**src/rtl/mdio_master_param.sv**
```systemverilog
// MDIO management master: shifts a 32-bit command word out on MDC/MDIO with a programmable
// divider and preamble. Define MDIO_CL45_EN to also accept Clause 45 frames (ST=00).
module mdio_master_param #(
   parameter int unsigned CLK_DIV      = 1,
   parameter int unsigned PREAMBLE_LEN = 32
) (
   input  logic        CLK,
   input  logic        RESET,
   input  logic        MDIO_START,
   input  logic [31:0] T_DATA,
   input  logic        MDIO_IN,
   output logic [15:0] RD_DATA,
   output logic        DATA_RDY,
   output logic        RD_ERR,
   output logic        CMD_ERR,
   output logic        BUSY,
   output logic        MDC,
   output logic        MDIO_OE,
   output logic        MDIO_OUT
);

   localparam int unsigned     CntW    = $clog2(CLK_DIV) + 1;
   localparam logic [CntW-1:0] CntMax  = CntW'(CLK_DIV - 1);
   localparam logic [5:0]      PreLast = (PREAMBLE_LEN == 0) ? 6'd0 : 6'(PREAMBLE_LEN - 1);
`ifdef MDIO_CL45_EN
   localparam bit Cl45En = 1'b1;
`else
   localparam bit Cl45En = 1'b0;
`endif

   typedef enum logic [2:0] {
      StIdle, StPreamble, StSend, StTaRx, StReceive, StDone
   } state_e;

   state_e          state_q, state_d;
   logic [CntW-1:0] cnt_q, cnt_d;
   logic            mdc_q, mdc_d;
   logic [5:0]      bit_q, bit_d;
   logic [31:0]     sh_q, sh_d;
   logic [15:0]     rx_q, rx_d;
   logic [15:0]     rd_data_q, rd_data_d;
   logic            rd_err_q, rd_err_d;
   logic            cmd_err_q, cmd_err_d;
   logic            read_q, read_d;
   logic            cmd_valid, cmd_read, active, rise, fall;

   always_comb begin
      cmd_valid = 1'b0;
      cmd_read  = 1'b0;
      if (T_DATA[31:30] == 2'b01) begin
         cmd_valid = (T_DATA[29:28] == 2'b01) || (T_DATA[29:28] == 2'b10);
         cmd_read  = (T_DATA[29:28] == 2'b10);
      end else if (Cl45En && (T_DATA[31:30] == 2'b00)) begin
         // Clause 45: OP=00/01 address/write, OP=10/11 read variants
         cmd_valid = 1'b1;
         cmd_read  = T_DATA[29];
      end
   end

   assign active = (state_q != StIdle) && (state_q != StDone);
   assign rise   = active && !mdc_q && (cnt_q == CntMax);
   assign fall   = active && mdc_q && (cnt_q == CntMax);

   always_comb begin
      state_d   = state_q;
      cnt_d     = cnt_q;
      mdc_d     = mdc_q;
      bit_d     = bit_q;
      sh_d      = sh_q;
      rx_d      = rx_q;
      rd_data_d = rd_data_q;
      rd_err_d  = rd_err_q;
      cmd_err_d = 1'b0;
      read_d    = read_q;

      if (active) begin
         if (cnt_q == CntMax) begin
            cnt_d = '0;
            mdc_d = !mdc_q;
         end else begin
            cnt_d = cnt_q + CntW'(1);
         end
      end

      if (rise) begin
         if ((state_q == StTaRx) && (bit_q == 6'd1) && MDIO_IN) rd_err_d = 1'b1;
         if (state_q == StReceive) rx_d = {rx_q[14:0], MDIO_IN};
      end

      // Falling MDC marks the bit boundary: all pad and state changes happen here
      if (fall) begin
         bit_d = bit_q + 6'd1;
         case (state_q)
            StPreamble: if (bit_q == PreLast) begin
               state_d = StSend;
               bit_d   = 6'd0;
            end
            StSend: begin
               sh_d = {sh_q[30:0], 1'b0};
               if (bit_q == (read_q ? 6'd13 : 6'd31)) begin
                  state_d = read_q ? StTaRx : StDone;
                  bit_d   = 6'd0;
               end
            end
            StTaRx: if (bit_q == 6'd1) begin
               state_d = StReceive;
               bit_d   = 6'd0;
            end
            StReceive: if (bit_q == 6'd15) begin
               state_d   = StDone;
               bit_d     = 6'd0;
               rd_data_d = rx_q;
            end
            default: ;
         endcase
      end

      if (state_q == StDone) state_d = StIdle;

      if (!active && MDIO_START) begin
         if (cmd_valid) begin
            state_d  = (PREAMBLE_LEN == 0) ? StSend : StPreamble;
            cnt_d    = '0;
            mdc_d    = 1'b0;
            bit_d    = 6'd0;
            rd_err_d = 1'b0;
            read_d   = cmd_read;
            sh_d     = {T_DATA[31:18], (cmd_read ? T_DATA[17:16] : 2'b10), T_DATA[15:0]};
         end else begin
            cmd_err_d = 1'b1;
         end
      end
   end

   always_ff @(posedge CLK) begin
      if (RESET) begin
         state_q   <= StIdle;
         cnt_q     <= '0;
         mdc_q     <= 1'b0;
         bit_q     <= 6'd0;
         sh_q      <= 32'd0;
         rx_q      <= 16'd0;
         rd_data_q <= 16'd0;
         rd_err_q  <= 1'b0;
         cmd_err_q <= 1'b0;
         read_q    <= 1'b0;
      end else begin
         state_q   <= state_d;
         cnt_q     <= cnt_d;
         mdc_q     <= mdc_d;
         bit_q     <= bit_d;
         sh_q      <= sh_d;
         rx_q      <= rx_d;
         rd_data_q <= rd_data_d;
         rd_err_q  <= rd_err_d;
         cmd_err_q <= cmd_err_d;
         read_q    <= read_d;
      end
   end

   assign MDC      = mdc_q;
   assign BUSY     = active;
   assign DATA_RDY = (state_q == StDone);
   assign RD_DATA  = rd_data_q;
   assign RD_ERR   = rd_err_q;
   assign CMD_ERR  = cmd_err_q;
   assign MDIO_OE  = (state_q == StPreamble) || (state_q == StSend);
   assign MDIO_OUT = (state_q == StPreamble) || ((state_q == StSend) && sh_q[31]);

endmodule

```
**config.mk**
```make
export PLATFORM = asap7
export DESIGN_NAME = mdio_master_param
export DESIGN_NICKNAME = d
export VERILOG_FILES = /design/src/rtl/mdio_master_param.sv
export SDC_FILE = /design/constraint.sdc
export NUM_CORES = 1
export LEC_CHECK = 0
export ABC_AREA = 1
export BUFFER_PORTS_ARGS = -buffer_cell BUFx2_ASAP7_75t_R
export CAP_MARGIN = 10
export CORE_MARGIN = 1.2
export CORE_UTILIZATION = 60
export CORNER = TC
export CTS_CLUSTER_SIZE = 40
export DETAILED_ROUTE_END_ITERATION = 10
export HOLD_SLACK_MARGIN = 12.0
export PLACE_DENSITY = 0.84
export SLEW_MARGIN = 5
export SYNTH_ARGS = -nofsm -noshare
export SYNTH_HDL_FRONTEND = slang
export SYNTH_SLANG_ARGS = --single-unit
```
**constraint.sdc**
```tcl
# times in ps, capacitances in fF
create_clock -name CLK -period 725 [get_ports CLK]
set_input_delay 0 -clock CLK [delete_from_list [all_inputs] [get_ports CLK]]
set_output_delay 0 -clock CLK [all_outputs]
set_load 5 [all_outputs]
```
==> results of run 1 <==
-- stage by stage --
| stage | std cells | power, uW | setup WS (ps) | cell area, um2 | utilization |
|---|---|---|---|---|---|
| final | 690 | 251.1 | 283.3 | 72.20 | 0.7904 |
| after global routing | 690 | 256.3 | 264.5 | 72.20 | 0.7904 |
| after CTS | 677 | 249.4 | 289.3 | 71.25 | 0.7800 |
| after detailed placement | 546 | 154.0 | 308.4 | 60.65 | 0.6640 |
| after global placement | 546 | 153.8 | 316.2 | 60.65 | 0.6640 |
| after floorplan | 444 | 149.1 | 419.5 | 56.80 | - |
-- final cells by class --
cell class                      count  area [um2]  area share
Clock buffer                       12       1.648     0.02282
Clock inverter                      4      0.5686    0.007876
Inverter                           84       3.791     0.05250
Multi-Input combinational cell    255       27.76      0.3845
Sequential cell                    78       22.74      0.3150
Tap cell                           70       2.041     0.02827
Timing Repair Buffer              187       13.65      0.1890
-- flip-flops by register name (all words and copies together) (netlist names) --
| signal | count |
|---|---|
| sh_q | 32 |
| RD_DATA | 16 |
| rx_q | 16 |
| bit_q | 6 |
| state_q | 3 |
| CMD_ERR | 1 |
| MDC | 1 |
| RD_ERR | 1 |
| cnt_q | 1 |
| read_q | 1 |
-- Yosys cell counts (all sizes together) --
master	number
OR3	27
NOR3	3
AND2	6
XNOR2	1
OA211	16
XOR2	4
AND3	8
BUF	27
OR2	2
AND5	1
NAND3	2
NAND2	40
AOI21	53
AOI22	25
AO21	9
DFFHQN	78
OA21	25
OAI21	10
NOR2	22
INV	84
AND4	1
-- how the worst max path moves through the flow --
stage / start / endpoint / slack, ps / cells after the start
final: state_q[0] / sh_q[12] / 283 / 9
after floorplan: state_q[2] / sh_q[15] / 419 / 9
after detailed placement: state_q[0] / sh_q[16] / 308 / 8
after CTS: state_q[0] / sh_q[16] / 289 / 9
after global routing: state_q[0] / sh_q[16] / 264 / 9
after global placement: state_q[0] / sh_q[16] / 316 / 8
-- cells by family after synthesis --
| kind of cell | share of synthesized area |
|---|---|
| compound gates | 0.2852 |
| xor+xnor | 0.01412 |
| buf+inv | 0.1109 |
| flops | 0.4004 |
| simple gates | 0.1894 |
-- power breakdown --
| group | internal (uW) | total (uW) | leakage [uW] | switching, uW |
|---|---|---|---|---|
| combinational | 13.8 | 27.2 | 0.0517 | 13.3 |
| sequential | 129 | 130 | 0.0171 | 1.14 |
| clock | 45.3 | 94.3 | 0.00261 | 49.0 |
-- routing by layer --
| layer | routed length (um) | vias to the layer above | track usage |
|---|---|---|---|
| M1 | - | 1788 | - |
| M2 | 402 | 2338 | 0.1958 |
| M3 | 568 | 173 | 0.1936 |
| M4 | 84 | 34 | 0.02675 |
| M5 | 32 | 0 | 0.02702 |
| M6 | 0 | 0 | 0 |
| M7 | 0 | - | 0 |
-- worst max-delay path, delay by kind of cell (launching register included) --
| kind | cells | cell delay (ps) |
|---|---|---|
| flip-flops | 1 | 89 |
| AO/OA/AOI/OAI | 2 | 38 |
| buffers and inverters | 2 | 58 |
| AND/OR/NAND/NOR | 5 | 220 |
==> summary.md, run 1 <==
| Metric | Value |
|---|---|
| Fin crit share | 0.6093 |
| First-pass GRT wire length | 1838 um |
| Root Buffer | BUFx2 |
| Hold buffer count at cts | 115 |
| CORE AREA | 91.34 um2 |
| Reg2reg end | sh_q[12] |
| Vias in the first global route | 4253 |
| Final hold vios | 0 |
| I/O pin count | 59 |
| Layout cell share with drive strength beyond 1 | 0.4355 |
| CTS Buf Count | 9 |
| Slew HR | 0.1586 |
| Die Y-Extent | 12.13 um |
| Fin nets | 651 |
| Worst path required time | 779 ps |
| Fmax | 2.264 GHz |
| Port buffer count | 58 |
| Hold EP | rx_q[0] |
| Dpl hpwl | 651.6 um |
| Most frequent cells in the layout | 195 x BUFx2, 78 x DFFHQNx1, 78 x INVx1, 53 x AOI21x1, 36 x NAND2x1 |
| Leading area contributor after synthesis | DFFHQNx1 |
| Setup TNS | 0 ps |
| Syn Nets | 480 |
| DRT Pass-1 Iters | 2 |
| Vias per cell | 6.280 |
| RSZ-0062 raised after global routing | false |
| Flop-to-flop setup slack | 283 ps |
| Row cnt | 35 |
| Pleak | 0.07144 uW |
| Critical Path AT | 496 ps |
| Yosys warns | 1 |
| Syn Std Cell Area | 56.80 um2 |
| Syn-to-layout area delta | 27.10% |
| DRT Wirelength | 1088 um |
| Yosys reg bits | 78 |
| CTS tree | built |
| Vias | 4333 |
| Fillers | 424 |
| Slew Limit Fails | 0 |
| Slowest CP cell | NOR2x2 |
| Gr usage total | 0.09132 |
| H-Tree Depth | 3 |
| Final setup violating endpoints | 0 |
| Worst reg-to-reg path cell count | 9 |
| Post-CTS Setup Bufs | 0 |
| Total gr overflow | 0 |
| Hold depth | 6 |
| Outcome | finished, final reports clean |
| Clock sinks | 78 |
| Peak VDD IR | 1.876 mV |
| Setup crit end kind | flip-flop |
| CP startpoint kind | flip-flop |
| Min Hold Slack | 14.23 ps |
| Sequential area share after synthesis | 0.4004 |
| Largest net degree at the start of global routing | 58 |
| RePlAce Congestion | 0.5319 |
| Pwr Density | 3478 nW/um2 |
| Syn Inst Count | 444 |
| Worst min path class | in -> reg |
| Initial core utilization | 0.6219 |
| Post-synthesis cell type count | 31 |
| Post-CTS resize count | 0 |
| Number of antenna-violating nets in the routed design | 0 |
| Crit Path Class | reg -> reg |
| Synthesized area per cell | 0.1279 um2 |
| Total of max-cap violations | 0 |
| Initial drt markers | 158 |
| Hold wc startpoint | MDIO_IN |
| Clock Pin Slew Worst Setup and Hold Paths | 40 ps |
| Clk_skew | 6.989 ps |
| Clk Latency, worst-skew pair | 68 ps |
| Die ar. | 147.1 um2 |
| Synth area leaders | DFFHQNx1 40%, AOI21x1 11%, AOI22x1 6.4%, INVx1 6.0%, NAND2x1 5.5% |
| CTS max path bufs | 2 |
| Crit path cell chain | NAND2x2 -> NOR2x1 -> NOR3x2 -> NAND2x2 -> NOR2x2 -> AOI22x1 -> BUFx2 -> AOI21x1 -> BUFx2 |
| Crit path time final | 441.7 ps |
| Ant diodes | 0 |
| Top cell type's share of synthesized area | 0.4004 |
| Commonest non-fill, non-tap cell in the layout | BUFx2 |
| Number of remaining DRC errors | 0 |
| Crit path largest cell delay | 112 ps |
| Chip width | 12.13 um |
| Wire length per cell | 1.577 um |
| R2R Path Start | state_q[0] |
| Worst Path Max Fanout | 57 |
| Slew @ Worst Pin | 269.3 ps |
No activity file was read; power rests on OpenSTA's default activity.
==> inputs of run 2 (changes only) <==
ABC_AREA = 0   (was 1)
CORE_UTILIZATION = 58   (was 60)
PLACE_DENSITY = 0.81   (was 0.84)
clock period = 410 ps   (was 725 ps; I/O delays follow)
==> run 2 against run 1 <==
Effect of this change: cell count unchanged; maximum frequency up 31%; global-route usage up 0.39 points; register-to-register slack worse by 210 ps; clock power up 51%; via count up 7.0%; synthesized cell count up 3.6%; non-clock buffer count down 10; routed wire length up 6.4%; hold slack better by 3.5 ps; critical path depth down 1; sequential share of layout area up 0.30 points; largest power group unchanged.
==> summary.md, run 2 <==
| Metric | Value |
|---|---|
| Syn Nets | 496 (+3.3%) |
| Synthesized area per cell | 0.1251 um2 (-2.2%) |
| Dpl hpwl | 673.6 um (+3.4%) |
| Initial drt markers | 148 (-6.3%) |
| Critical Path AT | 405 ps (-91 ps) |
| Slew @ Worst Pin | 114.3 ps (-154.9 ps) |
| Main synth FF type | DFFHQNx1 |
| DRT Wirelength | 1158 um (+6.4%) |
| Placement Setup Slack | 87.10 ps (-221.3 ps) |
| Multi-input gate area | 29.13 um2 (+4.9%) |
| Buf+Inv Stages, Crit Path | 4 (+2) |
| Number of antenna-violating nets in the routed design | 0 (unchanged) |
| CP startpoint kind | flip-flop |
| Total of max-cap violations | 0 (unchanged) |
| Vias | 4636 (+7.0%) |
| Largest net degree at the start of global routing | 46 (-21%) |
| Flop-to-flop setup slack | 73 ps (-210 ps) |
| Most frequent cells after synthesis | 78 x DFFHQNx1, 72 x NAND2x1, 63 x INVx1, 63 x OA211x2, 35 x AND2x2 |
| Sequential area share after synthesis | 0.3953 (-0.005074) |
| Yosys reg bits | 78 (unchanged) |
| Syn Inst Count | 460 (+3.6%) |
| H-Tree Depth | 3 (unchanged) |
| Die ar. | 152.7 um2 (+3.8%) |
| Min Hold Slack | 17.68 ps (+3.456 ps) |
| Fin util | 0.7447 (-0.04574) |
| I/O pin count | 59 (unchanged) |
| Fmax | 2.965 GHz (+31%) |
| Root Buffer | BUFx2 |
| Slew Limit Fails | 0 (unchanged) |
| Outcome | finished, final reports clean |
| Setup TNS | 0 ps (unchanged) |
| Most used cell, CP | BUFx3 |
| Fillers | 437 (+3.1%) |
| Pleak | 0.07512 uW (+5.1%) |
| Clk Latency, worst-skew pair | 67 ps (about the same) |
| Crit Path Class | reg -> reg |
| Crit path cell chain | BUFx3 -> INVx1 -> AND5x1 -> BUFx3 -> AND2x2 -> AO21x1 -> AOI21x1 -> BUFx2 |
| Row cnt | 36 (+2.9%) |
| CTS tree | built |
| Final hold vios | 0 (unchanged) |
| Ant diodes | 0 (unchanged) |
| Total gr overflow | 0 (unchanged) |
| Worst Path Max Fanout | 34 (-40%) |
| Initial core utilization | 0.5990 (-0.02290) |
| Most common cell in the netlist | DFFHQNx1 |
| FF/Latch Area | 22.74 um2 (unchanged) |
| Syn Std Cell Area | 57.53 um2 (+1.3%) |
| Vias in the first global route | 4384 (+3.1%) |
| DRT Pass-1 Iters | 4 (+2) |
| Syn-to-layout area delta | 24.33% |
| Slowest CP cell | DFFHQNx1 |
| Crit path largest cell delay | 56 ps (-55 ps) |
| Slew HR | 0.6428 (+0.4842) |
| RePlAce Congestion | 0.5491 (+3.2%) |
| Synth area leaders | DFFHQNx1 40%, OA211x2 13%, NAND2x1 11%, OA21x2 5.5%, AND2x2 5.3% |
| Vias per cell | 6.719 (+7.0%) |
| Fin cells | 690 (unchanged) |
| Fin nets | 649 (-0.31%) |
| Port buffer count | 58 (unchanged) |
| Top cell type's share of synthesized area | 0.3953 (-0.005074) |
| RSZ-0062 raised after global routing | false |
| Number of flip-flops in the largest register | 32 (unchanged) |
| Leading area contributor after synthesis | DFFHQNx1 |
| Clock sinks | 78 (unchanged) |
| Clock Pin Slew Worst Setup and Hold Paths | 42 ps (about the same) |
| Post-CTS Setup Bufs | 0 (unchanged) |
| Worst min path class | in -> reg |
| Commonest non-fill, non-tap cell in the layout | BUFx2 |
| Layout cell share with drive strength beyond 1 | 0.5469 (+0.1114) |
| Clk_skew | 6.581 ps (-0.4086 ps) |
| Placed insts | 564 (+3.3%) |
| Ys async rst share | 0 (unchanged) |
| Die Y-Extent | 12.36 um (+1.9%) |
| Number of remaining DRC errors | 0 (unchanged) |
| Fin crit share | 0.8225 (+0.2132) |
| Largest Register | sh_q |
| Yosys warns | 1 (unchanged) |
| Post-CTS resize count | 0 (unchanged) |
| Most frequent cells in the layout | 178 x BUFx2, 78 x DFFHQNx1, 72 x NAND2x1, 63 x INVx1, 63 x OA211x2 |
| CTS Buf Count | 9 (unchanged) |
| Chip width | 12.36 um (+1.9%) |
| Peak VDD IR | 2.398 mV (+28%) |
| Pwr Density | 5818 nW/um2 (+67%) |
| Setup crit end kind | flip-flop |
| Wire length per cell | 1.678 um (+6.4%) |
| Crit path time final | 337.2 ps (-104.5 ps) |
| CTS max path bufs | 2 (unchanged) |
| Final setup margin | 72.78 ps (-210.5 ps) |
| CORE AREA | 96.05 um2 (+5.2%) |
| Final setup violating endpoints | 0 (unchanged) |
| First-pass GRT wire length | 1922 um (+4.6%) |
| Worst path required time | 478 ps (-301 ps) |
| Gr usage total | 0.09524 (+0.003919) |
| Crit-path leading delay family | buffers and inverters |
| Post-synthesis cell type count | 35 (+13%) |
==> run 2: cell count changes after synthesis, moves of 10 or more <==
cell	change
OA211x2	+47
INVx1	-15
AND2x2	+29
OR3x1	-23
BUFx2	+10
AOI21x1	-50
NOR2x1	-15
NAND2x1	+36
AOI22x1	-25
==> run 2: cells by family after synthesis <==
logic type	count (synthesis)	share of synthesized area
simple gates	164	0.2646
buf+inv	99	0.09833
compound gates	115	0.2304
flops	78	0.3953
xor+xnor	4	0.01140
==> run 2: metrics by stage <==
stage	total power (uW)	cell area, um2
4_1_cts	415.1	71.46
5_1_grt	426.2	71.53
3_5_place_dp	269.6	61.86
2_1_floorplan	261.3	57.53
6_report	416.1	71.53
3_3_place_gp	269.4	61.86
==> run 2: path summary, 6_finish.rpt <==
check / startpoint / to / cells past startpoint
worst max register to register: state_q[1] / sh_q[30] / 8
worst min-delay path: T_DATA[13] / sh_q[13] / 6
worst min register to register: sh_q[29] / sh_q[29] / 2
worst max-delay path: state_q[1] / sh_q[30] / 8
==> run 2: cell type report <==
cell class              count  area share
repair buffers            177      0.1830
flip-flops and latches     78      0.3180
inverters                  64     0.03934
multi-input cells         283      0.4073
clock buffers              11     0.01631
well taps                  72     0.02935
clock inverters             5    0.006726
==> run 2: where the power goes <==
part	switching [uW]	leakage [uW]	internal, uW	total, uW
Sequential	2.18	0.0171	228	230
Combinational	19.0	0.0560	25.7	44.8
Clock	86.0	0.00199	55.6	142
Total	107	0.0751	309	416
==> run 2: layer usage <==
metal  global-route usage  wire [um]  up-vias
M1                      -          -     1858
M2                 0.2088        425     2436
M3                 0.1967        580      295
M4                0.02898        108       47
M5                0.02825         44        0
M6                      0          0        0
M7                      0          0        -
==> run 2: repair_timing <==
action,in CTS,in global routing
endpoints found under the setup margin,0,0
endpoints found under the hold margin,46,1
hold buffers,109,1
==> run 2: worst reg2reg max path: stages, from the launching register on <==
cell	delay (ps)
DFFHQNx1	56
BUFx3	30
INVx1	46
AND5x1	51
BUFx3	51
AND2x2	53
AO21x1	18
AOI21x1	10
BUFx2	23
==> inputs of run 3 (changes only) <==
clock period = 330 ps   (was 410 ps; I/O delays follow)
==> run 3 against run 2 <==
Effect of this change: hold slack lost 2.5 ps; design area grew 1.0%; combinational power grew 25%.
==> summary.md, run 3 (synthesized netlist as in run 2, its figures left out) <==
| Metric | Value |
|---|---|
| Outcome | finished, final reports clean |
| Wire length per cell | 1.694 um (+0.96%) |
| Placed insts | 571 (+1.2%) |
| Layout cell share with drive strength beyond 1 | 0.5520 (+0.005074) |
| RePlAce Congestion | 0.5432 (-1.1%) |
| Crit path time final | 316.2 ps (-20.99 ps) |
| Number of flip-flops in the largest register | 32 (unchanged) |
| Reg2reg end | sh_q[17] |
| R2R Path Start | state_q[0] |
| Chip width | 12.36 um (unchanged) |
| Die ar. | 152.7 um2 (unchanged) |
| Largest net degree at the start of global routing | 35 (-24%) |
| Setup TNS | 0 ps (unchanged) |
| Total of max-cap violations | 0 (unchanged) |
| Fin cells | 697 (+1.0%) |
| Hold EP | sh_q[23] |
| CTS tree | built |
| M4 WL | 111 um (+2.8%) |
| Initial drt markers | 153 (+3.4%) |
| Port buffer count | 58 (unchanged) |
| Syn-to-layout area delta | 25.57% |
| Worst path required time | 388 ps (-90 ps) |
| Vias | 4630 (-0.13%) |
| FF/Latch Area | 22.74 um2 (unchanged) |
| CTS Buf Count | 9 (unchanged) |
| Worst Path Max Fanout | 29 (-15%) |
| Fin crit share | 0.9582 (+0.1358) |
| Slew @ Worst Pin | 94.27 ps (-20.04 ps) |
| I/O pin count | 59 (unchanged) |
| Dpl hpwl | 709.7 um (+5.4%) |
| Vias per cell | 6.643 (-1.1%) |
| Fillers | 466 (+6.6%) |
| Final setup violating endpoints | 0 (unchanged) |
| Fin nets | 657 (+1.2%) |
| RSZ-0062 raised after global routing | false |
| Post-CTS Setup Bufs | 0 (unchanged) |
| H-Tree Depth | 3 (unchanged) |
| Worst reg-to-reg path cell count | 7 (-1) |
| First-pass GRT wire length | 1958 um (+1.9%) |
| Fmax | 3.162 GHz (+6.6%) |
| Row cnt | 36 (unchanged) |
| Critical Path AT | 374 ps (-31 ps) |
| Hold depth | 6 (unchanged) |
| Worst min path class | in -> reg |
| DRT Wirelength | 1181 um (+2.0%) |
| Clk Latency, worst-skew pair | 70 ps (+3 ps) |
| Final hold vios | 0 (unchanged) |
| Most frequent cells in the layout | 178 x BUFx2, 78 x DFFHQNx1, 72 x NAND2x1, 63 x INVx1, 63 x OA211x2 |
| Slew HR | 0.7054 (+0.06263) |
| Gr usage total | 0.09755 (+0.002314) |
| Clock sinks | 78 (unchanged) |
| Pleak | 0.07689 uW (+2.4%) |
| Vias in the first global route | 4459 (+1.7%) |
| Die Y-Extent | 12.36 um (unchanged) |
| Ant diodes | 0 (unchanged) |
| Clk_skew | 6.651 ps (+0.07040 ps) |
| Clock Pin Slew Worst Setup and Hold Paths | 42 ps (about the same) |
| Number of remaining DRC errors | 0 (unchanged) |
| Commonest non-fill, non-tap cell in the layout | BUFx2 |
| CORE AREA | 96.05 um2 (unchanged) |
| Crit Path Class | reg -> reg |
| Routed M2 length | 424 um (-0.24%) |
| Routed M3 length | 598 um (+3.1%) |
| Flop-to-flop setup slack | 14 ps (-59 ps) |
| Root Buffer | BUFx2 |
| Pwr Density | 7126 nW/um2 (+22%) |
| Setup crit end kind | flip-flop |
| Number of antenna-violating nets in the routed design | 0 (unchanged) |
| Hold wc startpoint | T_DATA[23] |
| Largest Register | sh_q |
| DRT Pass-1 Iters | 4 (unchanged) |
| Peak VDD IR | 3.657 mV (+53%) |
| CTS max path bufs | 2 (unchanged) |
| Multi-input gate area | 29.13 um2 (unchanged) |
| Slew Limit Fails | 0 (unchanged) |
| Total gr overflow | 0 (unchanged) |
| Initial core utilization | 0.5990 (unchanged) |
| CP startpoint kind | flip-flop |
-- run 3: worst max path at each step --
| stage | startpoint | slack, ps | to | cells past startpoint |
|---|---|---|---|---|
| CTS | state_q[0] | 19 | sh_q[17] | 7 |
| detailed placement | bit_q[3] | 36 | RD_DATA[10] | 6 |
| global placement | bit_q[3] | 40 | bit_q[5] | 5 |
| global route | state_q[0] | 6 | sh_q[17] | 7 |
| finish | state_q[0] | 14 | sh_q[17] | 7 |
| floorplan | state_q[2] | 27 | RD_DATA[12] | 7 |
-- run 3: repair_timing --
action | in CTS | in global routing
gates resized for setup | 0 | 0
hold endpoints to repair | 46 | 1
hold buffers | 110 | 1
-- run 3: critical path, stage by stage, from the launching register on --
cell      delay [ps]
DFFHQNx1          72
INVx1             40
OR5x1             50
BUFx3             45
NAND2x1           25
AO21x1            21
OA211x2           26
BUFx2             18
-- run 3: power by group --
group	switching, uW	total, uW	leakage [uW]	internal (uW)
logic	23.6	55.9	0.0579	32.3
registers	2.72	285	0.0171	283
clock network	103	173	0.00189	70.7
-- run 3: layout make-up --
| type | count | share of cell area |
|---|---|---|
| Timing Repair Buffer | 185 | 0.1923 |
| Clock buffer | 12 | 0.01756 |
| Multi-Input combinational cell | 283 | 0.4032 |
| Sequential cell | 78 | 0.3148 |
| Clock inverter | 3 | 0.004036 |
| Tap cell | 72 | 0.02906 |
| Inverter | 64 | 0.03895 |
-- run 3: per-stage QoR --
stage / hold WS [ps] / util / instance area (um2) / setup slack [ps] / total power (uW)
after floorplan: 6.956 / - / 57.53 / 26.82 / 324.6
after global placement: 24.80 / 0.6516 / 62.59 / 40.27 / 334.8
after detailed placement: 25.26 / 0.6516 / 62.59 / 35.54 / 335.2
after CTS: 12.69 / 0.7514 / 72.17 / 18.96 / 513.7
after global routing: 12.56 / 0.7521 / 72.24 / 6.401 / 526.2
final: 15.14 / 0.7521 / 72.24 / 13.78 / 514.8
-- run 3: routing by layer --
| metal | GRT usage | up-vias | share of wire |
|---|---|---|---|
| M3 | 0.2018 | 270 | 0.51 |
| M2 | 0.2079 | 2438 | 0.36 |
| M7 | 0 | - | 0 |
| M4 | 0.03346 | 45 | 0.094 |
| M6 | 0 | 2 | 0 |
| M1 | - | 1873 | - |
| M5 | 0.03151 | 2 | 0.040 |
